<file path="src/rtl/crypto_ahb_pkg.sv">
// Shared types and address map for the crypto AHB-Lite write initiator.
package crypto_ahb_pkg;

    // AHB-Lite transfer types as driven on HTRANS.
    typedef enum logic [1:0] {
        HT_IDLE   = 2'd0,
        HT_BUSY   = 2'd1,
        HT_NONSEQ = 2'd2,
        HT_SEQ    = 2'd3
    } htrans_t;

    // Master sequencing states.
    typedef enum logic [2:0] {
        ST_IDLE   = 3'd0,
        ST_KEY_A  = 3'd1,
        ST_KEY_D  = 3'd2,
        ST_ADR_A  = 3'd3,
        ST_ADR_D  = 3'd4,
        ST_STREAM = 3'd5,
        ST_STALL  = 3'd6,
        ST_DONE   = 3'd7
    } mst_state_t;

    // Slave register map, relative to the slave base address.
    localparam logic [31:0] KEY_OFS  = 32'h0000_0000;
    localparam logic [31:0] ADDR_OFS = 32'h0000_0010;
    localparam logic [31:0] PKT_OFS  = 32'h0000_0020;

    // Each packet occupies one 128-bit word.
    localparam int PKT_BYTES = 16;

endpackage

</file>
<file path="src/rtl/ahb_pkt_counter.sv">
// Remaining-packet down-counter with zero flag, plus the packet address pointer.
module ahb_pkt_counter
    import crypto_ahb_pkg::*;
#(
    parameter int          CNT_W     = 16,
    parameter logic [31:0] BASE_ADDR = 32'h0000_0000
) (
    input  logic             clk,
    input  logic             rst,
    input  logic             load,
    input  logic [CNT_W-1:0] load_cnt,
    input  logic             step,
    output logic             zero,
    output logic [31:0]      pkt_addr
);

    logic [CNT_W-1:0] cnt_q, cnt_d;
    logic [31:0]      addr_q, addr_d;

    // Load restarts the count and points at the first packet slot; each step
    // consumes one packet and moves the pointer to the next 16-byte slot.
    always_comb begin
        cnt_d  = cnt_q;
        addr_d = addr_q;
        if (load) begin
            cnt_d  = load_cnt;
            addr_d = BASE_ADDR + PKT_OFS;
        end else if (step) begin
            cnt_d  = cnt_q - CNT_W'(1);
            addr_d = addr_q + 32'(PKT_BYTES);
        end
    end

    // Counter and pointer registers.
    always_ff @(posedge clk) begin
        if (rst) begin
            cnt_q  <= '0;
            addr_q <= '0;
        end else begin
            cnt_q  <= cnt_d;
            addr_q <= addr_d;
        end
    end

    assign zero     = (cnt_q == '0);
    assign pkt_addr = addr_q;

endmodule

</file>
<file path="src/rtl/crypto_ahb_master.sv">
// AHB-Lite write initiator: key write, SRAM-address write, then a packet stream
// with BUSY transfers inserted whenever the upstream source stalls.
module crypto_ahb_master
    import crypto_ahb_pkg::*;
#(
    parameter logic [31:0] BASE_ADDR = 32'h0000_0000,
    parameter int          CNT_W     = 16
) (
    input  logic             clk,
    input  logic             rst,
    input  logic             start,
    input  logic [127:0]     key,
    input  logic [31:0]      sram_addr,
    input  logic [CNT_W-1:0] num_packets,
    input  logic [127:0]     pkt_data,
    input  logic             pkt_valid,
    output logic             pkt_ready,
    input  logic             HREADY,
    output logic             HSELx,
    output logic             HWRITE,
    output logic [1:0]       HTRANS,
    output logic [31:0]      HADDR,
    output logic [127:0]     HWDATA,
    output logic             busy,
    output logic             done
);

    mst_state_t   state_q, state_d;
    logic [127:0] key_q, key_d;
    logic [31:0]  sram_addr_q, sram_addr_d;
    logic [127:0] wdata_q, wdata_d;
    logic         hsel_q, hsel_d;
    htrans_t      htrans_q, htrans_d;
    logic [31:0]  haddr_q, haddr_d;
    logic [127:0] hwdata_q, hwdata_d;
    logic         busy_q, busy_d;
    logic         done_q, done_d;

    logic         cnt_load;
    logic         cnt_step;
    logic         cnt_zero;
    logic [31:0]  pkt_addr;

    ahb_pkt_counter #(
        .CNT_W     (CNT_W),
        .BASE_ADDR (BASE_ADDR)
    ) u_cnt (
        .clk      (clk),
        .rst      (rst),
        .load     (cnt_load && HREADY),
        .load_cnt (num_packets),
        .step     (cnt_step && HREADY),
        .zero     (cnt_zero),
        .pkt_addr (pkt_addr)
    );

    // Next-state and next-output decode; bus outputs are registered, so each
    // state's decode appears on the bus one cycle later.
    always_comb begin
        state_d     = state_q;
        key_d       = key_q;
        sram_addr_d = sram_addr_q;
        wdata_d     = wdata_q;
        hsel_d      = 1'b0;
        htrans_d    = HT_IDLE;
        haddr_d     = '0;
        hwdata_d    = '0;
        done_d      = 1'b0;
        cnt_load    = 1'b0;
        cnt_step    = 1'b0;
        pkt_ready   = 1'b0;

        case (state_q)
            ST_IDLE: begin
                if (start && (num_packets != '0)) begin
                    key_d       = key;
                    sram_addr_d = sram_addr;
                    cnt_load    = 1'b1;
                    state_d     = ST_KEY_A;
                end
            end
            ST_KEY_A: begin
                hsel_d   = 1'b1;
                htrans_d = HT_NONSEQ;
                haddr_d  = BASE_ADDR + KEY_OFS;
                state_d  = ST_KEY_D;
            end
            ST_KEY_D: begin
                // Deselected here: the slave's WAIT state advances on any
                // selected write, so the key data phase must be unselected.
                hwdata_d = key_q;
                state_d  = ST_ADR_A;
            end
            ST_ADR_A: begin
                hsel_d   = 1'b1;
                htrans_d = HT_NONSEQ;
                haddr_d  = BASE_ADDR + ADDR_OFS;
                state_d  = ST_ADR_D;
            end
            ST_ADR_D, ST_STREAM, ST_STALL: begin
                // Data phase of the previous transfer.
                hwdata_d = (state_q == ST_ADR_D) ? {96'b0, sram_addr_q} : wdata_q;
                // Address phase of the next transfer.
                if (!cnt_zero) begin
                    hsel_d = 1'b1;
                    if (pkt_valid) begin
                        htrans_d  = HT_SEQ;
                        haddr_d   = pkt_addr;
                        pkt_ready = HREADY && !rst;
                        wdata_d   = pkt_data;
                        cnt_step  = 1'b1;
                        state_d   = ST_STREAM;
                    end else begin
                        htrans_d = HT_BUSY;
                        haddr_d  = haddr_q;
                        state_d  = ST_STALL;
                    end
                end else begin
                    state_d = ST_DONE;
                end
            end
            ST_DONE: begin
                done_d  = 1'b1;
                state_d = ST_IDLE;
            end
            default: begin
                state_d = ST_IDLE;
            end
        endcase

        busy_d = (state_d != ST_IDLE);
    end

    // State and output registers; a low HREADY freezes everything.
    always_ff @(posedge clk) begin
        if (rst) begin
            state_q     <= ST_IDLE;
            key_q       <= '0;
            sram_addr_q <= '0;
            wdata_q     <= '0;
            hsel_q      <= 1'b0;
            htrans_q    <= HT_IDLE;
            haddr_q     <= '0;
            hwdata_q    <= '0;
            busy_q      <= 1'b0;
            done_q      <= 1'b0;
        end else if (HREADY) begin
            state_q     <= state_d;
            key_q       <= key_d;
            sram_addr_q <= sram_addr_d;
            wdata_q     <= wdata_d;
            hsel_q      <= hsel_d;
            htrans_q    <= htrans_d;
            haddr_q     <= haddr_d;
            hwdata_q    <= hwdata_d;
            busy_q      <= busy_d;
            done_q      <= done_d;
        end
    end

    assign HSELx  = hsel_q;
    assign HWRITE = hsel_q;
    assign HTRANS = htrans_q;
    assign HADDR  = haddr_q;
    assign HWDATA = hwdata_q;
    assign busy   = busy_q;
    assign done   = done_q;

endmodule
</file>
<file path="config.mk">
export PLATFORM = ihp-sg13g2
export DESIGN_NAME = crypto_ahb_master
export DESIGN_NICKNAME = d
export VERILOG_FILES = /design/src/rtl/crypto_ahb_pkg.sv /design/src/rtl/ahb_pkt_counter.sv /design/src/rtl/crypto_ahb_master.sv
export SDC_FILE = /design/constraint.sdc
export NUM_CORES = 1
export LEC_CHECK = 0
export BUFFER_PORTS_ARGS = -buffer_cell sg13g2_buf_4
export CAP_MARGIN = 30
export CELL_PAD_IN_SITES_DETAIL_PLACEMENT = 0
export CELL_PAD_IN_SITES_GLOBAL_PLACEMENT = 2
export CORE_MARGIN = 24
export CORE_UTILIZATION = 40
export CTS_BUF_LIST = sg13g2_buf_8 sg13g2_buf_16
export CTS_CLUSTER_DIAMETER = 200
export DETAILED_ROUTE_END_ITERATION = 12
export PLACE_DENSITY_LB_ADDON = 0.15
export SYNTH_ARGS = -nofsm -noshare
export SYNTH_HDL_FRONTEND = slang
export SYNTH_SLANG_ARGS = --single-unit
</file>
<file path="constraint.sdc">
create_clock -name clk -period 2.3 [get_ports clk]
set_input_delay 0.46 -clock clk [delete_from_list [all_inputs] [get_ports clk]]
set_output_delay 0.46 -clock clk [all_outputs]
set_load 0.03 [all_outputs]
</file>
Word level (Yosys, flattened, before mapping)
Index checks and enable logic that the tools add are counted.
{ "totals": {"reg_bits": 504, "input_bits": 309, "output_inout_bits": 167, "elab_cells": 67} }
{ "op_classes": {"addsub": 2, "eq_ne": 8, "n_mux": 27, "bitwise": 1, "reduce_logical": 16} }
{ "ops": {"columns": ["cell", "n"], "rows": [
  ["case mux 128 bit (2 select lines)", 1],
  ["two-way mux 128 bit", 1],
  ["two-way mux 32 bit", 2],
  ["case mux 32 bit (2 select lines)", 1],
  ["adder 32 x 5 -> 32 bit (second input constant)", 1],
  ["two-way mux 16 bit", 2],
  ["case mux 3 bit (6 select lines)", 1],
  ["zero test 16 bit", 1],
  ["nonzero test 16 bit", 1],
  ["subtractor 16 x 1 -> 16 bit (second input constant)", 1],
  ["== test 3 bit (second input constant)", 4],
  ["two-way mux 6 bit", 2],
  ["two-way mux 1 bit", 10],
  ["== test 3 x 2 -> 1 bit (second input constant)", 2],
  ["two-way mux 2 bit", 3],
  ["two-way mux 3 bit", 2],
  ["logical AND 1 bit", 4],
  ["case mux 2 bit (2 select lines)", 1],
  ["AND reduction 4 bit", 1],
  ["OR reduction 2 bit", 2],
  ["== test 3 x 1 -> 1 bit (second input constant)", 1],
  ["zero test 3 bit", 1],
  ["!= test 3 bit (second input constant)", 1],
  ["AND reduction 3 bit", 1],
  ["other kinds (7)", 7]
]} }

Longest topological paths before layout
Gate-level depths: netlist of the first run.
{ "depth": {"ltp_word": 6, "mapped_depth": 11, "depth_no_buf": 5} }

Hierarchy
Synthesis of the first run repeated with hierarchy kept, for this count alone.
{ "unflattened": {"cells_unflattened": 2436, "hier_area_um2": 44912.3} }
{ "modules_own_cells": {"columns": ["mod", "instances", "cells_per_inst", "area_per_inst_um2", "seq_area_each_um2"], "rows": [
  ["crypto_ahb_master", 1, 2152, 40370.9, 22338.9],
  ["ahb_pkt_counter", 1, 284, 4541.4, 2155.5]
]} }

Worst setup path before layout of the first run
No wires, ideal clock.
{ "synth_path": {"kind": "input to output", "from": "input port pkt_valid", "to": "output port pkt_ready", "arrival_time_ns": 1.453, "required_ns": 1.840, "path_slack_ns": 0.387, "cell_stages": 10, "path_buffers": 6, "path_cell_list": "buf_2 > and2_1 > buf_2 > and3_1 > buf_2 > o21ai_1 > buf_4 > buf_16 > buf_8 > nor2_1"} }
{ "synth_via": {"elab_chain_len": 3} }
{ "synth_rtl": {"columns": ["item", "line_no", "source"], "rows": [
  ["start: declaration", "crypto_ahb_master.sv:16", "input logic pkt_valid,"],
  ["two-way mux 1 bit", "crypto_ahb_master.sv:106", "if (pkt_valid) begin"],
  ["two-way mux 1 bit", "crypto_ahb_master.sv:104", "if (!cnt_zero) begin"],
  ["two-way mux 1 bit", "crypto_ahb_master.sv:73", "case (state_q)"],
  ["end: declaration", "crypto_ahb_master.sv:17", "output logic pkt_ready,"]
]} }
Every way passes these cells.

Final worst setup path of the first run
{ "layout_path": {"from": "register state_q[2]", "to": "output port pkt_ready"} }
{ "layout_via": {"elab_chain_len": 3, "word_cells_on_any_way": 5, "classes_between": "eq/ne: 3; mux: 1; reduce/logical: 1"} }
{ "layout_rtl": {"columns": ["item", "line_no", "source"], "rows": [
  ["start: declaration", "crypto_ahb_master.sv:28", "mst_state_t state_q, state_d;"],
  ["start signal: assignment", "crypto_ahb_master.sv:148", "state_q <= state_d;"],
  ["== test 3 bit", "crypto_ahb_master.sv:73", null],
  ["OR reduction 3 bit *", "crypto_ahb_master.sv:73", null],
  ["two-way mux 1 bit *", "crypto_ahb_master.sv:73", null]
]} }
Mark *: on every way between the ends. The rest lies on a longest branch, timed or not.

==> results of run 1 <==
## power by group through the flow
stage | registers [mW] | logic (mW) | clock network [mW]
6_report | 12.2 | 1.53 | 7.79
5_1_grt | 12.2 | 1.68 | 8.20
4_1_cts | 12.2 | 1.52 | 7.87
3_5_place_dp | 12.2 | 1.52 | 0
3_3_place_gp | 12.2 | 1.51 | 0
2_1_floorplan | 12.3 | 0.696 | 0
## worst max-delay path: cells and delay by family, from the launching register on
| kind | cells | cell delay (ns) |
|---|---|---|
| simple gates | 2 | 0.38 |
| buf+inv | 3 | 0.43 |
| compound gates | 1 | 0.09 |
| flops | 1 | 0.26 |
## registers in the layout (all words and copies together) (netlist names)
signal,cells
HWDATA,128
key_q,128
wdata_q,128
sram_addr_q,32
HADDR,28
u_cnt.pkt_addr,28
u_cnt.cnt_q,16
state_q,3
HTRANS,2
HSELx,1
busy,1
done,1
## worst min path at each step
stage	from	to	slack, ns	cells after the start
2_1_floorplan	wdata_q[127]	wdata_q[127]	0.28	2
3_3_place_gp	wdata_q[48]	wdata_q[48]	0.29	2
6_report	wdata_q[43]	wdata_q[43]	0.29	2
3_5_place_dp	wdata_q[43]	wdata_q[43]	0.29	2
5_1_grt	key[52]	key_q[52]	0.22	3
4_1_cts	sram_addr[12]	sram_addr_q[12]	0.22	3
## layout by cell type (no fill, tap or decap), drive strengths merged, types with 19 or more instances in the layout
| cell type | synthesis | routed |
|---|---|---|
| a21o | 29 | 29 |
| a21oi | 358 | 358 |
| a221oi | 132 | 132 |
| and2 | 61 | 61 |
| and3 | 21 | 21 |
| buf | 260 | 903 |
| dfrbpq | 496 | 496 |
| inv | 19 | 19 |
| nand2 | 594 | 594 |
| nand3 | 50 | 50 |
| nor2 | 145 | 145 |
| nor3 | 153 | 153 |
| o21ai | 73 | 73 |
| tiehi | 1 | 496 |
## per-stage QoR
step	cell area, um2	setup slack, ns
2_1_floorplan	46100	0.387
3_3_place_gp	53100	0.118
3_5_place_dp	53100	0.103
4_1_cts	56800	0.0483
5_1_grt	56800	0.151
6_report	56800	0.329
## cell families (layout without fill, tap and decap cells)
group | Yosys count | count (layout) | synth area share
compound gates | 594 | 594 | 0.146
xor+xnor | 14 | 14 | 0.00478
buf+inv | 279 | 922 | 0.0637
flops | 496 | 496 | 0.571
mux | 14 | 14 | 0.00597
other cells | 2 | 500 | 0.000341
simple gates | 1088 | 1088 | 0.207
## layer usage
layer | vias to the layer above | share of wire
Metal5 | - | 0.0016
Metal4 | 4 | 0.014
Metal3 | 247 | 0.48
Metal2 | 9211 | 0.51
Metal1 | 10700 | -
## layout make-up
type / count / area, um2 / share of cell area
Timing Repair Buffer: 822 / 9610 / 0.169
Multi-Input combinational cell: 1710 / 15500 / 0.273
Tie cell: 500 / 3630 / 0.0639
Inverter: 19 / 103 / 0.00182
Sequential cell: 496 / 24300 / 0.428
Clock buffer: 81 / 3670 / 0.0647
==> flow_summary.ini, run 1 <==
[timing]
finalCritPeriodShare = 0.857
relSlewSlack = 0.751
slew_viol_final = 0
rsz0062_at_grt = no
max_freq_mhz = 507
max_fanout_violation_count = 1
finalHoldViolations = 0
hold-worst-slack_ns = 0.292
finClkSkew_ns = 0.0100
max_slew.worst_pin.slew_ns = 0.625
post-route-min-period_ns = 1.97
setup_viol = 0
setup_tns_ns = 0

[die]
floorplan.die.height_um = 374
die_w_um = 374
floorplan.io_pins = 476
initial_utilization = 0.406
fp.dieArea_um2 = 140000
fp-row-count = 85
floorplan.tapcells = 0
fp.coreArea_um2 = 105000

[synth]
synth_area_leader_cell = sg13g2_dfrbpq_1
synth_top_flop_cell = sg13g2_dfrbpq_1
yosys.cell_count.top_type = sg13g2_nand2_1
postSynthAreaPerCell_um2 = 17.1
distinct_cells_synth = 35
yosys_warnings = 1
synth.top_cells.by_area = sg13g2_dfrbpq_1 (57%), sg13g2_nand2_1 (10%), sg13g2_a21oi_1 (7.6%)
seq_area_frac_synth = 0.571
post_synth_most_frequent_cells = sg13g2_nand2_1 (594), sg13g2_dfrbpq_1 (496), sg13g2_a21oi_1 (357)
ys_ff_latch = 496
synthesis.area_um2 = 42500
synth_top_area_frac = 0.571
postSynthCellCount = 2487

[layout]
fillers = 5798
num-nets-final = 3937
diodes = 0
finalNonFillerCells = 3628
area_growth_syn_to_layout_pct = 33.6
final_layout_size_suffix_gt1_frac = 0.167
finish.utilization = 0.543

[routing]
metal4_length_mm = 1.58
vias = 20200
wirelength_metal2_mm = 58.4
detailedRoute.firstIterationViolations = 909
route.detailed.vias_per_inst = 5.57
routed_wirelength_mm = 116
drc = 0
route.metal3.wl_mm = 55.4
drt_pass1_iterations = 5
route.antenna.remaining_nets = 0
detail_route.wl_per_cell_um = 31.9

[status]
failed_checks = max-fanout violations
outcome = finished, violations left

[global_route]
antenna_violations_before_repair = 0
layer_carrying_the_most_global_route_usage = Metal2
globalRoute.totalOverflow = 0
first_global_vias = 21900
use_metal2 = 0.246
global_route.usage.metal4 = 0.000424
global_route.usage.total = 0.107
grtUsagemetal3 = 0.185
grt_pass1_wl_mm = 169
grt_start_max_net_pins = 17

[worst_setup_path]
critical_path.cell_chain = buf_1 -> and3_1 -> o21ai_1 -> buf_4 -> nor2_2 -> buf_4
cpMaxStageDelayCell = sg13g2_dfrbpq_1
critPathCapture = pkt_ready
minimum_setup_slack_among_reg_to_reg_paths_ns = 0.42
cp.required_ns = 1.84
timing.critical_path.from = state_q[2]
worstRegToRegCells = 9
rr_endpoint = key_q[113]
critical_path_class = flip-flop to primary output
r2r-start = state_q[1]
worstPathArrival_ns = 1.51
cp-end-kind = primary output
cp-start-kind = flip-flop
critical_path.most_common_cell = sg13g2_buf_4
crit_path_max_fanout = 7
critical-path-max-stage-delay_ns = 0.26

[placed_design]
port_buffers = 471
routability_driven_placement_congestion_ratio = 0.587
placedCellCount = 3547
post-dp-hpwl_mm = 96.1

[clocking]
worstSkewPairLatency_ns = 0.34
cts.path.max_buffers = 3
clock-sinks = 496
clockRootBuffer = sg13g2_buf_16
htree_num_levels = 4
cts_tree = built
cts_repair_resize_count = 0
cts_inserted_buffers = 79
worst_setup_hold_path_clk_slew_ns = 0.02
postCtsSetupRepairBufs = 0
post_cts_hold_buffer_count = 0

[power_and_ir_drop]
p_clk_frac = 0.363
switchingPower_mw = 3.70
finalPower_mw = 21.5
internal_power_consumption_mw = 17.8
power.combinational.fraction = 0.071
cellLeakagePower_nw = 3340
cellPowerDensity_nw_per_um2 = 378
netSwitchingFraction = 0.172
largest_vdd_supply_drop_v = 0.0399
pwr-share-seq = 0.566

[worst_hold_path]
hold_path.class = flip-flop to flip-flop

[flow_run]
cap_violations = 0
Note: power is estimated with default switching activity, not from simulation.
==> run 2: changes to the inputs <==
==> constraint.sdc (replaced) <==
create_clock -name clk -period 2.4 [get_ports clk]
set_input_delay 0.48 -clock clk [delete_from_list [all_inputs] [get_ports clk]]
set_output_delay 0.48 -clock clk [all_outputs]
set_load 0.03 [all_outputs]
==> flow_summary.ini, run 2 (synthesized netlist as in run 1, its figures left out) <==
[status]
outcome = finished, violations left
failed_checks = max-fanout violations

[die]
fp.dieArea_um2 = 140000
die_w_um = 374
fp-row-count = 85
fp.coreArea_um2 = 105000
floorplan.tapcells = 0
floorplan.io_pins = 476
floorplan.die.height_um = 374
initial_utilization = 0.406

[clocking]
worstSkewPairLatency_ns = 0.34
worst_setup_hold_path_clk_slew_ns = 0.02
cts_tree = built
cts_repair_resize_count = 0
postCtsSetupRepairBufs = 0
cts_inserted_buffers = 79
cts.path.max_buffers = 3
clockRootBuffer = sg13g2_buf_16
htree_num_levels = 4
post_cts_hold_buffer_count = 0
clock-sinks = 496

[global_route]
first_global_vias = 21700
globalRoute.totalOverflow = 0
grt_start_max_net_pins = 17
grt_pass1_wl_mm = 166
antenna_violations_before_repair = 0
global_route.usage.total = 0.105

[routing]
detail_route.wl_per_cell_um = 31.3
metal4_length_mm = 2.06
drt_pass1_iterations = 5
vias = 20200
maxUsedRoutingLayer = Metal5
detailedRoute.firstIterationViolations = 946
drc = 0
routed_wirelength_mm = 113
route.detailed.vias_per_inst = 5.59
route.metal3.wl_mm = 54.2
route.antenna.remaining_nets = 0
wirelength_metal2_mm = 57.0

[timing]
max_freq_mhz = 473
max_fanout_violation_count = 1
finalCritPeriodShare = 0.880
finalHoldViolations = 0
max_slew.worst_pin.slew_ns = 0.608
final.setup.worst_slack_ns = 0.287
relSlewSlack = 0.758
slew_viol_final = 0
finClkSkew_ns = 0.00719
rsz0062_at_grt = no
setup_tns_ns = 0
post-route-min-period_ns = 2.11
setup_viol = 0

[layout]
finish.utilization = 0.542
most_common_cell_after_layout_fill_and_taps_aside = sg13g2_nand2_1
final_layout_size_suffix_gt1_frac = 0.166
num-nets-final = 3931
diodes = 0
area_growth_syn_to_layout_pct = 33.5
final_cell_mix = sg13g2_nand2_1 (594), sg13g2_dfrbpq_1 (496), sg13g2_tiehi (496)

[worst_setup_path]
cp.required_ns = 1.92
cp-start-kind = flip-flop
crit_path_max_fanout = 4
worstPathArrival_ns = 1.63
cp-end-kind = primary output
critical_path_class = flip-flop to primary output

[power_and_ir_drop]
largest_vdd_supply_drop_v = 0.00601
cellLeakagePower_nw = 3330
cellPowerDensity_nw_per_um2 = 361
finalPower_mw = 20.5

[placed_design]
port_buffers = 471
dp_worst_setup_slack_ns = 0.275
routability_driven_placement_congestion_ratio = 0.591
post-dp-hpwl_mm = 93.8

[flow_run]
cap_violations = 0

[worst_hold_path]
hold_path.class = flip-flop to flip-flop
-- run 2: cell types whose count changed in the layout (fill, tap and decap cells not counted) --
cell and change:
sg13g2_buf_8 +1, sg13g2_buf_4 -2, sg13g2_buf_1 -5, sg13g2_nor2_1 +1, sg13g2_nor2_2 -1
-- run 2: critical path, stage by stage, from the launching register on --
cell	delay, ns
sg13g2_dfrbpq_1	0.21
sg13g2_nor4_2	0.20
sg13g2_nand3_1	0.25
sg13g2_o21ai_1	0.39
sg13g2_nor2_1	0.11
sg13g2_buf_4	0.13
-- run 2: metrics by stage --
step | area (um2) | hold slack (ns) | std cells
after global placement | 53100 | 0.287 | 3541
after detailed placement | 53100 | 0.290 | 3541
final | 56800 | 0.296 | 3622
after floorplan | 46100 | 0.278 | 2985
after CTS | 56800 | 0.254 | 3622
after global routing | 56800 | 0.234 | 3622
-- run 2: path summary, 6_finish.rpt --
path                   startpoint           to  slack, ns  depth (start not counted)
hold reg to reg         key_q[78]    key_q[78]       0.30                          2
setup reg to reg  u_cnt.cnt_q[13]  wdata_q[10]       0.43                          9
hold / removal          key_q[78]    key_q[78]       0.30                          2
setup / recovery  u_cnt.cnt_q[13]    pkt_ready       0.29                          5
-- run 2: power breakdown --
group	switching [mW]	internal [mW]
clock network	2.52	4.90
registers	0.116	11.5
logic	0.854	0.585
total	3.49	17.0
-- run 2: layer usage --
metal / vias up / track usage
Metal5: - / 0
Metal4: 2 / 0.00154
Metal3: 302 / 0.182
Metal2: 9195 / 0.241
Metal1: 10700 / -
-- run 2: layout make-up --
class / instances / area, um2
multi-input cells: 1710 / 15500
tie cells: 500 / 3630
fillers: 5838 / 47900
clock buffers: 81 / 3670
repair buffers: 816 / 9570
flip-flops and latches: 496 / 24300
inverters: 19 / 103
==> run 3: changes to the inputs <==
--- a/config.mk
+++ b/config.mk
@@ -6,10 +6,8 @@
 export NUM_CORES = 1
 export LEC_CHECK = 0
 export BUFFER_PORTS_ARGS = -buffer_cell sg13g2_buf_4
-export CAP_MARGIN = 30
 export CELL_PAD_IN_SITES_DETAIL_PLACEMENT = 0
 export CELL_PAD_IN_SITES_GLOBAL_PLACEMENT = 2
-export CORE_MARGIN = 24
 export CORE_UTILIZATION = 40
 export CTS_BUF_LIST = sg13g2_buf_8 sg13g2_buf_16
 export CTS_CLUSTER_DIAMETER = 200
==> flow_summary.ini, run 3 (synthesized netlist as in run 1, its figures left out) <==
[timing]
max_freq_mhz = 455
setup_viol = 0
slew_viol_final = 0
post-route-min-period_ns = 2.20
max_fanout_violation_count = 1
finalHoldViolations = 0
max_slew.worst_pin.slew_ns = 0.663
setup_tns_ns = 0
finalCritPeriodShare = 0.915
rsz0062_at_grt = no
finClkSkew_ns = 0.00747
hold-worst-slack_ns = 0.295
relSlewSlack = 0.736
final.setup.worst_slack_ns = 0.203

[clocking]
worst_setup_hold_path_clk_slew_ns = 0.02
htree_num_levels = 4
post_cts_hold_buffer_count = 0
clock-sinks = 496
cts_inserted_buffers = 79
cts_tree = built
worstSkewPairLatency_ns = 0.33
cts_repair_resize_count = 0
clockRootBuffer = sg13g2_buf_16
postCtsSetupRepairBufs = 0
cts.path.max_buffers = 3

[global_route]
antenna_violations_before_repair = 0
global_route.usage.total = 0.111
grt_pass1_wl_mm = 167
globalRoute.totalOverflow = 0
first_global_vias = 21900
grt_start_max_net_pins = 17

[die]
floorplan.die.height_um = 361
die_w_um = 361
fp.coreArea_um2 = 105000
fp.dieArea_um2 = 130000
fp-row-count = 85
initial_utilization = 0.407
floorplan.io_pins = 476
floorplan.tapcells = 0

[worst_setup_path]
crit_path_max_fanout = 4
critical-path-max-stage-delay_ns = 0.37
worstPathArrival_ns = 1.72
cp-start-kind = flip-flop
critical_path_class = flip-flop to primary output
cp-end-kind = primary output
cp.required_ns = 1.92
critical_path.cell_chain = nor4_2 -> nand3_1 -> o21ai_1 -> nor2_1 -> buf_4
cpMaxStageDelayCell = sg13g2_o21ai_1

[layout]
num-nets-final = 3928
final_cell_mix = sg13g2_nand2_1 (594), sg13g2_dfrbpq_1 (496), sg13g2_tiehi (496)
most_common_cell_after_layout_fill_and_taps_aside = sg13g2_nand2_1
area_growth_syn_to_layout_pct = 33.9
final_layout_size_suffix_gt1_frac = 0.173
diodes = 0

[status]
outcome = finished, violations left
failed_checks = max-fanout violations

[power_and_ir_drop]
cellLeakagePower_nw = 3310
cellPowerDensity_nw_per_um2 = 361
largest_vdd_supply_drop_v = 0.00513

[flow_run]
cap_violations = 0

[routing]
routed_wirelength_mm = 112
drt_pass1_iterations = 5
route.antenna.remaining_nets = 0
vias = 20100
detail_route.wl_per_cell_um = 30.9
detailedRoute.firstIterationViolations = 873
route.detailed.vias_per_inst = 5.56
drc = 0

[worst_hold_path]
hold_path.class = flip-flop to flip-flop

[placed_design]
post-dp-hpwl_mm = 92.6
dp_worst_setup_slack_ns = 0.305
routability_driven_placement_congestion_ratio = 0.613
port_buffers = 471
## run 3: changes by cell type in the layout (fill, tap and decap cells not counted)
cell and delta:
sg13g2_buf_2 +10, sg13g2_buf_1 -25, sg13g2_buf_4 +5, sg13g2_buf_8 +7
## run 3: worst paths after layout
| kind | from | depth (start not counted) | slack (ns) | end |
|---|---|---|---|---|
| setup / recovery | u_cnt.cnt_q[13] | 5 | 0.20 | pkt_ready |
| hold reg to reg | key_q[17] | 2 | 0.29 | key_q[17] |
| setup reg to reg | u_cnt.cnt_q[13] | 9 | 0.34 | wdata_q[11] |
| hold / removal | key_q[17] | 2 | 0.29 | key_q[17] |
## run 3: area by class of cell
type	count	area, um2
multi-input cells	1710	15500
fillers	5862	47600
flip-flops and latches	496	24300
clock buffers	81	3670
repair buffers	813	9710
tie cells	500	3630
inverters	19	103
## run 3: stage by stage
step / total power [mW] / std cells / instance area [um2] / util
floorplan: 12.4 / 2985 / 46100 / -
global placement: 13.2 / 3535 / 53200 / 0.509
detailed placement: 13.2 / 3538 / 53200 / 0.509
CTS: 20.6 / 3619 / 56900 / 0.544
global route: 21.1 / 3619 / 56900 / 0.544
finish: 20.5 / 3619 / 56900 / 0.544
## run 3: worst max-delay path: cells and delay by family (launching register included)
family,cells,cell delay (ns)
compound gates,1,0.37
buf+inv,1,0.14
flops,1,0.21
simple gates,3,0.66
## run 3: per-layer routing
| metal | part of all wire | GRT usage | routed length [um] |
|---|---|---|---|
| Metal2 | 0.45 | 0.229 | 50700 |
| Metal3 | 0.54 | 0.215 | 60100 |
| Metal4 | 0.010 | 0.0000322 | 1130 |
| Metal5 | 0.00016 | 0 | 18 |
## run 3: power by group
part | switching (mW) | internal, mW
combinational | 0.855 | 0.607
clock | 2.51 | 4.90
sequential | 0.121 | 11.5
